===== config.mk =====
export PLATFORM = asap7
export DESIGN_NAME = rng_health_monitor
export DESIGN_NICKNAME = d
export VERILOG_FILES = /design/src/rtl/rng_health_monitor.sv
export SDC_FILE = /design/constraint.sdc
export NUM_CORES = 1
export LEC_CHECK = 0
export BUFFER_PORTS_ARGS = -buffer_cell BUFx2_ASAP7_75t_R
export CAP_MARGIN = 20
export CORE_ASPECT_RATIO = 1.5
export CORE_UTILIZATION = 56
export CORNER = TC
export CTS_BUF_LIST = BUFx16f_ASAP7_75t_R
export CTS_CLUSTER_SIZE = 40
export DETAILED_ROUTE_END_ITERATION = 12
export PLACE_DENSITY_LB_ADDON = 0.25
export SLEW_MARGIN = 20
export SYNTH_ARGS = -nofsm -noshare
export SYNTH_HDL_FRONTEND = slang
export SYNTH_SLANG_ARGS = --single-unit

===== constraint.sdc =====
# times in ps, capacitances in fF
create_clock -name clk -period 590 [get_ports clk]
set_input_delay 29.5 -clock clk [delete_from_list [all_inputs] [get_ports clk]]
set_output_delay 29.5 -clock clk [all_outputs]
set_load 2 [all_outputs]

===== src/rtl/rng_health_monitor.sv =====
// rtl/rng_health_monitor.sv - RNG byte health tests (repetition + proportion) gating a small output FIFO
module rng_health_monitor #(
    parameter int RCT_CUTOFF    = 4,
    parameter int APT_WINDOW    = 512,
    parameter int APT_CUTOFF    = 13,
    parameter int STARTUP_BYTES = 1024,
    parameter int FIFO_DEPTH    = 16
) (
    input  logic        clk,
    input  logic        reset,
    input  logic [7:0]  in_byte,
    input  logic        in_valid,
    output logic [7:0]  out_byte,
    output logic        out_valid,
    input  logic        out_ready,
    input  logic        clear_fail,
    output logic        rct_fail,
    output logic        apt_fail,
    output logic [15:0] drop_count
);

    localparam int RW = $clog2(RCT_CUTOFF + 1);
    localparam int WW = $clog2(APT_WINDOW);
    localparam int CW = $clog2(APT_CUTOFF + 1);
    localparam int SW = $clog2(STARTUP_BYTES + 1);
    localparam int AW = $clog2(FIFO_DEPTH);

    typedef enum logic [1:0] {ST_STARTUP, ST_RUN, ST_FAIL} state_t;

    state_t        state_q, state_d;
    logic [7:0]    last_byte_q, last_byte_d;
    logic [RW-1:0] run_len_q, run_len_d;
    logic [WW-1:0] win_pos_q, win_pos_d;
    logic [7:0]    ref_byte_q, ref_byte_d;
    logic [CW-1:0] ref_cnt_q, ref_cnt_d;
    logic [SW-1:0] su_cnt_q, su_cnt_d;
    logic          rct_fail_q, rct_fail_d;
    logic          apt_fail_q, apt_fail_d;
    logic [15:0]   drop_q, drop_d;
    logic [AW:0]   wr_ptr_q, wr_ptr_d;
    logic [AW:0]   rd_ptr_q, rd_ptr_d;
    logic [7:0]    mem_q [FIFO_DEPTH];

    logic          accept;
    logic [RW-1:0] rct_run;
    logic [CW-1:0] apt_cnt;
    logic          rct_trip, apt_trip, fail_now;
    logic          push, pop, full, empty, wr_en;
    logic [SW-1:0] su_next;

    // run_len_q == 0 marks "no byte seen since reset/clear"
    always_comb begin
        accept   = in_valid && (state_q != ST_FAIL);
        rct_run  = (run_len_q == '0 || in_byte != last_byte_q) ? RW'(1) : run_len_q + 1'b1;
        if (win_pos_q == '0)
            apt_cnt = CW'(1);
        else if (in_byte == ref_byte_q)
            apt_cnt = ref_cnt_q + 1'b1;
        else
            apt_cnt = ref_cnt_q;
        rct_trip = accept && (rct_run >= RW'(RCT_CUTOFF));
        apt_trip = accept && (apt_cnt >= CW'(APT_CUTOFF));
        fail_now = rct_trip || apt_trip;
        su_next  = su_cnt_q + 1'b1;
    end

    always_comb begin
        state_d     = state_q;
        last_byte_d = last_byte_q;
        run_len_d   = run_len_q;
        win_pos_d   = win_pos_q;
        ref_byte_d  = ref_byte_q;
        ref_cnt_d   = ref_cnt_q;
        su_cnt_d    = su_cnt_q;
        rct_fail_d  = rct_fail_q;
        apt_fail_d  = apt_fail_q;
        if (state_q == ST_FAIL) begin
            if (clear_fail) begin
                state_d     = ST_STARTUP;
                last_byte_d = '0;
                run_len_d   = '0;
                win_pos_d   = '0;
                ref_byte_d  = '0;
                ref_cnt_d   = '0;
                su_cnt_d    = '0;
                rct_fail_d  = 1'b0;
                apt_fail_d  = 1'b0;
            end
        end else if (in_valid) begin
            last_byte_d = in_byte;
            run_len_d   = rct_run;
            win_pos_d   = win_pos_q + 1'b1;
            ref_cnt_d   = apt_cnt;
            if (win_pos_q == '0)
                ref_byte_d = in_byte;
            if (fail_now) begin
                rct_fail_d = rct_fail_q || rct_trip;
                apt_fail_d = apt_fail_q || apt_trip;
                state_d    = ST_FAIL;
            end else if (state_q == ST_STARTUP) begin
                su_cnt_d = su_next;
                if (su_next == SW'(STARTUP_BYTES))
                    state_d = ST_RUN;
            end
        end
    end

    // FIFO is held flushed for as long as the block sits in FAIL
    always_comb begin
        empty     = (wr_ptr_q == rd_ptr_q);
        full      = (wr_ptr_q[AW] != rd_ptr_q[AW]) && (wr_ptr_q[AW-1:0] == rd_ptr_q[AW-1:0]);
        out_valid = !empty && (state_q != ST_FAIL);
        out_byte  = out_valid ? mem_q[rd_ptr_q[AW-1:0]] : 8'h00;
        pop       = out_valid && out_ready;
        push      = accept && (state_q == ST_RUN) && !fail_now;
        wr_en     = push && (!full || pop);
        wr_ptr_d  = wr_ptr_q;
        rd_ptr_d  = rd_ptr_q;
        drop_d    = drop_q;
        if (state_q == ST_FAIL) begin
            wr_ptr_d = '0;
            rd_ptr_d = '0;
        end else begin
            if (wr_en)
                wr_ptr_d = wr_ptr_q + 1'b1;
            if (pop)
                rd_ptr_d = rd_ptr_q + 1'b1;
            if (push && !wr_en && drop_q != 16'hFFFF)
                drop_d = drop_q + 16'd1;
        end
    end

    always_ff @(posedge clk or negedge reset) begin
        if (!reset) begin
            state_q     <= ST_STARTUP;
            last_byte_q <= '0;
            run_len_q   <= '0;
            win_pos_q   <= '0;
            ref_byte_q  <= '0;
            ref_cnt_q   <= '0;
            su_cnt_q    <= '0;
            rct_fail_q  <= 1'b0;
            apt_fail_q  <= 1'b0;
            drop_q      <= '0;
            wr_ptr_q    <= '0;
            rd_ptr_q    <= '0;
        end else begin
            state_q     <= state_d;
            last_byte_q <= last_byte_d;
            run_len_q   <= run_len_d;
            win_pos_q   <= win_pos_d;
            ref_byte_q  <= ref_byte_d;
            ref_cnt_q   <= ref_cnt_d;
            su_cnt_q    <= su_cnt_d;
            rct_fail_q  <= rct_fail_d;
            apt_fail_q  <= apt_fail_d;
            drop_q      <= drop_d;
            wr_ptr_q    <= wr_ptr_d;
            rd_ptr_q    <= rd_ptr_d;
        end
    end

    always_ff @(posedge clk) begin
        if (wr_en)
            mem_q[wr_ptr_q[AW-1:0]] <= in_byte;
    end

    assign rct_fail   = rct_fail_q;
    assign apt_fail   = apt_fail_q;
    assign drop_count = drop_q;

endmodule


* Word level (Yosys, flattened, before mapping)
Memories as Yosys holds them, arrays and structs flattened. Index checks and enable logic that the tools add are counted.
Storage, ports and cells: bits in registers 73, latch bits 0, RAM bits 128, bits in read-only memories 0, input bits 13, memories kept 1
Memory list:
- mem_q | depth 16, width 8, rd ports 1, clocked after Yosys merged registers in 0, wr ports 1, RTL line 42 | logic [7:0] mem_q [FIFO_DEPTH];
Operators by class: $add $sub $neg 7, multiply operators 0, divide/modulo/power cells 0, $lt $le $gt $ge 2, equality and inequality tests 12, shift operators 0, multiplexer cells 43, bitwise gates (word level) 1, reduce and logical (&&, ||, !) cells 37
Operators by type and width (number):
- 8-bit 2-to-1 mux | 7
- 11-bit 2-to-1 mux | 5
- 9-bit 2-to-1 mux | 3
- 4-bit 2-to-1 mux | 5
- 5-bit 2-to-1 mux | 4
- 16-bit by 1-bit adder with 16-bit output (second input constant) | 1
- 16-bit inequality test (second input constant) | 1
- 2-bit 2-to-1 mux | 6
- 3-bit 2-to-1 mux | 4
- 2-bit nonzero test | 6
- 11-bit by 1-bit adder with 11-bit output (second input constant) | 1
- 11-bit == test (second input constant) | 1
- 1-bit logical AND | 11
- 5-bit by 1-bit adder with 5-bit output (second input constant) | 2
- 9-bit by 1-bit adder with 9-bit output (second input constant) | 1
- 9-bit zero test | 1
- 1-bit 2-to-1 mux | 9
- 8-bit == test | 1
- 8-bit inequality test | 1
- 4-bit AND reduction | 2
- 3-bit AND reduction | 2
- 3-bit nonzero test | 2
- 5-bit == test | 1
- 1-bit logical OR | 5
- other kinds (15) | 20

* Depth between registers and ports, before layout
Gate-level depths: netlist of the first run.
depth after elaboration 13, depth in mapped cells 11, gate-level depth less buffers 6

* Least setup slack after synthesis of the first run
OpenSTA, ideal clock, no wires.
kind reg-to-reg, from register last_byte_q[5], to register su_cnt_q[2], arrival time 326.1 ps, slack 244.3 ps, stages on the path, launching flop included 9, path buffers 2, cells stage by stage DFFASRHQNx1 -> XNOR2x2 -> OR4x1 -> OR5x1 -> BUFx3 -> BUFx6f -> OA31x2 -> NAND2x1 -> OA211x2
Between the ends: word-level cells in the longest chain between the ends 8
Ends and longest elaborated chain:
- start: declaration | RTL line 31 | logic [7:0] last_byte_q, last_byte_d;
- start signal: assignment | RTL line 149 | last_byte_q <= last_byte_d;
- 8-bit inequality test | RTL line 54 | rct_run = (run_len_q == '0 || in_byte != last_byte_q) ? RW'(1) : run_len_q + 1'b1;
- 1-bit logical OR | RTL line 54
- 3-bit 2-to-1 mux | RTL line 54
- 3-bit greater-or-equal comparator | RTL line 61 | rct_trip = accept && (rct_run >= RW'(RCT_CUTOFF));
- 1-bit logical AND | RTL line 61
- 1-bit logical OR | RTL line 63 | fail_now = rct_trip || apt_trip;
- 2-bit by 1-bit inequality test with 1-bit output (no source line)
- 4-bit AND reduction (no source line)
- end signal: assignment | RTL line 154 | su_cnt_q <= su_cnt_d;
- end: declaration | RTL line 36 | logic [SW-1:0] su_cnt_q, su_cnt_d;
No other way between the ends. A chain may end at the register's enable or synchronous reset.

* Worst setup path after layout of the first run
from register state_q[1], to memory mem_q[7][1]
Between the ends: word-level cells in the longest chain between the ends 9, elaborated cells between the ends (all ways) 15, classes of those cells eq/ne: 2; mux: 2; reduce/logical: 11
Ends and longest elaborated chain:
- start: declaration | RTL line 30 | state_t state_q, state_d;
- start signal: assignment | RTL line 148 | state_q <= state_d;
- 2-bit inequality test | RTL line 53, 112
- 1-bit logical AND | RTL line 53 | accept = in_valid && (state_q != ST_FAIL);
- 1-bit logical AND, on equally long branches | RTL line 61, 62
- 1-bit logical OR | RTL line 63
- 1-bit zero test | RTL line 115 | push = accept && (state_q == ST_RUN) && !fail_now;
- 1-bit logical AND | RTL line 115
- 1-bit logical AND * | RTL line 116 | wr_en = push && (!full || pop);
- 1-bit 2-to-1 mux * | RTL line 164 | if (wr_en)
- 1-bit 2-to-1 mux (not written as such) * | RTL line 165 | mem_q[wr_ptr_q[AW-1:0]] <= in_byte;
- end: declaration | RTL line 42
Every way passes the cells marked *; elsewhere a longest branch is shown, timed or not.

==> results of run 1 <==
-- routing by layer --
metal	up-vias	wire [um]	GRT usage, %
M7	-	0	0
M6	0	0	0
M5	0	40	1.36
M4	38	244	1.50
M2	5904	1080	22.4
M1	4170	-	-
M3	490	1730	24.5
-- cell usage after synthesis --
master / instances / share of area, %
AND2x4: 4 / 0.37
AOI211x1: 2 / 0.22
NAND2x2: 11 / 1.0
AND4x1: 32 / 2.1
TIEHIx1: 1 / 0.028
BUFx6f: 13 / 1.2
DFFHQNx1: 128 / 24
AND2x2: 13 / 0.72
AO221x1: 1 / 0.092
AND3x1: 108 / 6.0
BUFx12f: 2 / 0.33
INVx1: 178 / 4.9
OA21x2: 41 / 2.6
NOR3x1: 2 / 0.20
OA211x2: 69 / 5.1
OA31x2: 1 / 0.14
XNOR2x1: 1 / 0.11
AO31x2: 2 / 0.29
OR2x2: 5 / 0.28
OR4x1: 13 / 0.84
OR3x1: 37 / 2.0
BUFx3: 10 / 0.55
DFFASRHQNx1: 73 / 17
AO21x1: 178 / 9.8
OAI22x1: 1 / 0.092
XOR2x2: 16 / 1.6
NAND2x1: 63 / 3.5
OAI21x1: 12 / 0.88
XNOR2x2: 26 / 2.6
NOR2x1: 28 / 1.5
AND5x1: 10 / 0.74
INVx3: 1 / 0.046
OR5x1: 3 / 0.22
NAND3x1: 1 / 0.10
AND5x2: 6 / 1.1
BUFx2: 70 / 3.2
AOI21x1: 40 / 2.9
AO32x1: 17 / 1.3
AND3x2: 2 / 0.13
-- final cells by class --
class                           count  area (um2)  share of cell area, %
Clock buffer                       13        4.17                   2.51
Clock inverter                      7       0.496                  0.299
Inverter                          179        7.86                   4.73
Multi-Input combinational cell    745        77.0                   46.4
Sequential cell                   201        65.0                   39.2
Tap cell                          150        4.37                   2.63
Tie cell                           73        3.19                   1.92
Timing Repair Buffer               49        3.88                   2.34
-- cells by family (layout without fill, tap and decap cells) --
logic type / Yosys count / in the layout / share of synthesized area, %
AO/OA/AOI/OAI: 364 / 364 / 23.5
XOR/XNOR: 43 / 43 / 4.36
buffers and inverters: 274 / 248 / 10.3
flip-flops: 201 / 201 / 41.0
other: 1 / 73 / 0.0276
AND/OR/NAND/NOR: 338 / 338 / 20.8
-- worst min path at each step --
stage                                      end
finish                 rd_ptr_q[2]$_DFFE_PN0P_
global route        last_byte_q[5]$_DFFE_PN0P_
CTS                 last_byte_q[5]$_DFFE_PN0P_
detailed placement    run_len_q[2]$_DFFE_PN0P_
global placement      run_len_q[2]$_DFFE_PN0P_
floorplan                 apt_fail$_DFFE_PN0P_
-- registers in the layout (all words and copies together), names as in the netlist --
register,count
run_len_q,3
mem_q,128
win_pos_q,9
ref_byte_q,8
wr_ptr_q,5
su_cnt_q,11
apt_fail,1
drop_count,16
ref_cnt_q,4
last_byte_q,8
rct_fail,1
state_q,2
rd_ptr_q,5
-- cells in the final DEF, fill, tap and decap left out, types with 10 or more instances in the layout --
| master | instances |
|---|---|
| DFFHQNx1 | 128 |
| AND2x2 | 13 |
| AOI21x1 | 40 |
| OR3x1 | 37 |
| OA21x2 | 41 |
| INVx1 | 179 |
| NAND2x1 | 63 |
| TIEHIx1 | 73 |
| AND3x1 | 108 |
| OA211x2 | 69 |
| NAND2x2 | 11 |
| OR4x1 | 13 |
| XOR2x2 | 16 |
| BUFx16f | 13 |
| XNOR2x2 | 26 |
| OAI21x1 | 12 |
| AND4x1 | 32 |
| DFFASRHQNx1 | 73 |
| AND5x1 | 10 |
| AO21x1 | 178 |
| AO32x1 | 17 |
| NOR2x1 | 28 |
| BUFx2 | 40 |
-- worst register-to-register path, delay by kind of cell (launching register included) --
kind                   cells  stage delay (ps)
AND/OR/NAND/NOR            3              222
AO/OA/AOI/OAI              2               91
flip-flops                 1               90
buffers and inverters      2               70
-- power breakdown --
group / leakage (nW) / internal, mW / switching, mW
Combinational: 109 / 0.0553 / 0.0531
Clock: 7.16 / 0.157 / 0.144
Sequential: 40.1 / 0.405 / 0.0231
==> qor.csv, run 1 <==
stage,metric,value,unit
floorplan,fp.dieArea,355,um2
synthesis,yosys_warnings,1,
layout,design_area,166,um2
routing,drc,0,
timing,skew,6.72,ps
grt,grt_pass1_vias,9557,
worst_setup_path,crit_family,simple AND/OR/NAND/NOR gates,
worst_setup_path,reg2reg_slack,103,ps
floorplan,die_height,22.6,um
timing,finalCriticalPeriod,487,ps
cts,clock_sinks,201,
hold_path,worstHoldPathType,primary input to async pin,
grt,grt_pass1_wl,4830,um
layout,design.final.nets,1274,
routing,vias_per_cell,7.48,
power_and_ir_drop,p_per_area,5050,mW/mm2
worst_setup_path,critical_path_buf_inv_count,2,
worst_setup_path,crit_path_end_kind,flop,
grt,grt_max_degree,111,
routing,postRouteAntennaNets,0,
worst_setup_path,required,644,ps
timing,hold_viol_final,0,
worst_setup_path,startpoint,state_q[1]$_DFFE_PN0P_,
synthesis,ys_seq_area_share,41.0,%
power_and_ir_drop,p_leak,156,nW
worst_setup_path,reg2regPathDepth,7,
timing,worst_pin_slew,216,ps
timing,rsz0062_at_grt,false,
floorplan,ios,40,
placement,io_buffers,39,
cts,numCtsBuffers,12,
routing,drt_iter0_drc,268,
routing,vias,10600,
power_and_ir_drop,ir_drop,2.25,mV
worst_setup_path,r2r-end,mem_q[7][1]$_DFFE_PP_,
synthesis,syn_inst,1221,
floorplan,num_rows,75,
placement,dpl-instance-area,161,um2
layout,nFillCells,1529,
routing,dr.pass1.iters,4,
worst_setup_path,worstSetupPathType,flop to flop,
cts,cts_setup_buffers,0,
worst_setup_path,worst_setup_path_start_kind,flop,
worst_setup_path,critical_path.endpoint,mem_q[7][1]$_DFFE_PP_,
job,cap_violations,0,
timing,finalSetupViolations,0,
worst_setup_path,crit_fanout,90,
cts,cts.root.buffer_cell,BUFx16f,
floorplan,chipWidth,15.7,um
timing,fin_setup_tns,0,ps
power_and_ir_drop,power,838,uW
synthesis,ys_seq_elements,201,
layout,area_growth,4.84,%
routing,wirelength,3100,um
synthesis,synth.distinct_cells,39,
cts,clk_path_buf_depth,3,
layout,n_antenna_cell,0,
synthesis,synth.avg_cell_area,0.130,um2
routing,wire_per_inst,2.19,um
timing,max_clock_freq,2050,MHz
grt,track_usage,10.4,%
placement,post-place-ws,138,ps
cts,postCtsHoldBufs,1,
timing,holdWs,5.26,ps
status,status,finished clean,
cts,clk_latency,68,ps
worst_setup_path,cp_num_cells,7,
layout,fin_util,60.0,%
timing,fin_crit_sh,82.6,%
cts,path_clk_slew,19,ps
cts,cts-resized-gates,0,
worst_setup_path,r2r-start,state_q[1]$_DFFE_PN0P_,
synthesis,netlist_area,158,um2
cts,cts_tree,done,
floorplan,coreArea,277,um2
worst_setup_path,slowest_delay,90,ps
worst_setup_path,slowest_stage,DFFASRHQNx1,
timing,timing.final.ws_setup,103,ps
grt,gr-total-overflow,0,
layout,instances_no_fill,1417,
worst_setup_path,path_cells,INVx3 > AO21x1 > OR4x1 > OR3x1 > BUFx6f > NAND2x2 > OA21x2,
placement,dp.cells,1396,
layout,drive_above_1_share,20.9,%
floorplan,floorplan.initialDensity,57.2,%
timing,maxSlewViolCount,0,
worst_setup_path,cp_data_arrival_time,541,ps
placement,dp_hpwl,2110,um
timing,slew_headroom,32.5,%
placement,gp_congestion,0.551,
cts,cts-htree-levels,1,
No activity file was read; power rests on OpenSTA's default activity.
==> run 2, diff against run 1 <==
- clock period: 590 -> 480 ps (I/O delays scaled with it)
==> run 2 against run 1 <==
  * Die area unchanged
  * Worst hold slack better by 1.1 ps
  * Non-clock buffer count up 32
  * Combinational power up 28%
  * Cell count up 2.3%
  * Sequential power up 23%
==> qor.csv, run 2 (synthesis gave the netlist of run 1 again) <==
stage,metric,value,unit
floorplan,fp.dieArea,355,um2
timing,hold_viol_final,0,
routing,vias_per_cell,7.40,
grt,track_usage,10.8,%
routing,drt-m2-wl,1070,um
floorplan,die_height,22.6,um
floorplan,floorplan.initialDensity,57.2,%
worst_setup_path,slowest_stage,DFFASRHQNx1,
cts,clock_sinks,201,
cts,cts.root.buffer_cell,BUFx16f,
timing,finalSetupViolations,0,
cts,clk_latency,69,ps
worst_setup_path,reg2reg_slack,65,ps
worst_setup_path,worstSetupPathType,flop to output pin,
worst_setup_path,path_cells,BUFx6f > INVx1 > BUFx3 > OA211x2 > OR3x1 > OA211x2 > OA21x2 > BUFx2,
grt,grt_max_degree,111,
routing,wl_m3,1820,um
layout,drive_above_1_share,22.9,%
power_and_ir_drop,p_per_area,6220,mW/mm2
hold_path,worstHoldPathType,primary input to flop,
routing,dr.pass1.iters,6,
worst_setup_path,cp_data_arrival_time,415,ps
worst_setup_path,crit_path_end_kind,output pin,
status,status,finished clean,
worst_setup_path,worst_setup_path_start_kind,flop,
routing,drt_iter0_drc,369,
worst_setup_path,slowest_delay,65,ps
timing,rsz0062_at_grt,false,
timing,max_clock_freq,2280,MHz
placement,dp_hpwl,2160,um
routing,drc,0,
routing,wirelength,3200,um
routing,wl_m4,253,um
floorplan,ios,40,
routing,wire_per_inst,2.21,um
timing,skew,7.72,ps
cts,cts_tree,done,
cts,cts_setup_buffers,0,
cts,cts-resized-gates,0,
floorplan,num_rows,75,
layout,n_antenna_cell,0,
layout,largest_reg_flops,128,
timing,finalCriticalPeriod,439,ps
placement,dp.cells,1417,
cts,postCtsHoldBufs,12,
grt,grt_pass1_wl,4990,um
job,cap_violations,0,
layout,design.final.nets,1306,
floorplan,coreArea,277,um2
floorplan,chipWidth,15.7,um
timing,fin_crit_sh,91.4,%
timing,slew_headroom,49.2,%
worst_setup_path,required,456,ps
grt,grt_pass1_vias,9767,
routing,vias,10700,
layout,final_common_cell,INVx1,
timing,worst_pin_slew,162,ps
timing,fin_setup_tns,0,ps
cts,cts-htree-levels,1,
worst_setup_path,crit_top_cell,OA211x2,
placement,gp_congestion,0.553,
power_and_ir_drop,ir_drop,2.49,mV
layout,instances_no_fill,1449,
cts,numCtsBuffers,12,
grt,gr-total-overflow,0,
timing,maxSlewViolCount,0,
cts,clk_path_buf_depth,3,
layout,area_growth,6.99,%
placement,io_buffers,39,
worst_setup_path,crit_fanout,56,
cts,path_clk_slew,17,ps
power_and_ir_drop,p_leak,161,nW
layout,final_cell_mix,"INVx1 (179), AO21x1 (178), DFFHQNx1 (128)",
routing,postRouteAntennaNets,0,
run 2: path summary, 6_finish.rpt:
check / endpoint / cells past startpoint / startpoint
setup reg to reg: mem_q[12][1]$_DFFE_PP_ / 7 / state_q[1]$_DFFE_PN0P_
setup / recovery: out_byte[7] / 8 / rd_ptr_q[0]$_DFFE_PN0P_
min in group asynchronous: wr_ptr_q[0]$_DFFE_PN0P_ / 5 / reset
hold reg to reg: drop_count[14]$_DFFE_PN0P_ / 1 / drop_count[14]$_DFFE_PN0P_
hold / removal: ref_byte_q[2]$_DFFE_PN0P_ / 3 / in_byte[2]
max in group asynchronous: rd_ptr_q[0]$_DFFE_PN0P_ / 5 / reset
run 2: where the power goes:
group          total (mW)  internal [mW]  switching, mW  leakage, nW
clock network       0.389          0.208          0.181         7.71
registers           0.526          0.498         0.0279         40.1
logic               0.139         0.0716         0.0674          114
total                1.05          0.777          0.276          161
run 2: metrics by stage:
| step | worst slack [ps] | area (um2) | util (%) | hold slack (ps) | power (mW) |
|---|---|---|---|---|---|
| after CTS | 36.9 | 169 | 61.2 | 2.83 | 1.06 |
| after floorplan | 134 | 161 | - | 2.84 | 0.655 |
| final | 41.2 | 169 | 61.2 | 6.34 | 1.05 |
| after detailed placement | 80.1 | 163 | 59.0 | 53.5 | 0.676 |
| after global routing | 28.2 | 169 | 61.2 | 5.70 | 1.08 |
| after global placement | 90.4 | 163 | 59.0 | 54.2 | 0.674 |
run 2: area by class of cell:
class	count	area, um2
fillers	1489	107
multi-input cells	745	77.0
flip-flops and latches	201	65.0
inverters	179	7.86
repair buffers	81	6.75
clock buffers	14	4.49
well taps	150	4.37
tie cells	73	3.19
clock inverters	6	0.700
run 2: layer usage:
metal / global-route usage [%] / up-vias / share of wire, %
M7: 0 / - / 0
M6: 0 / 0 / 0
M5: 1.70 / 0 / 1.8
M4: 1.41 / 48 / 7.9
M3: 25.7 / 525 / 57
M2: 22.8 / 5922 / 33
M1: - / 4233 / -
run 2: critical path: cells and delay by family, from the launching register on:
| family | cells | cell delay [ps] |
|---|---|---|
| buffers and inverters | 4 | 120 |
| AOI/OAI and AO/OA | 3 | 109 |
| DFF | 1 | 65 |
| and+or+nand+nor | 1 | 34 |
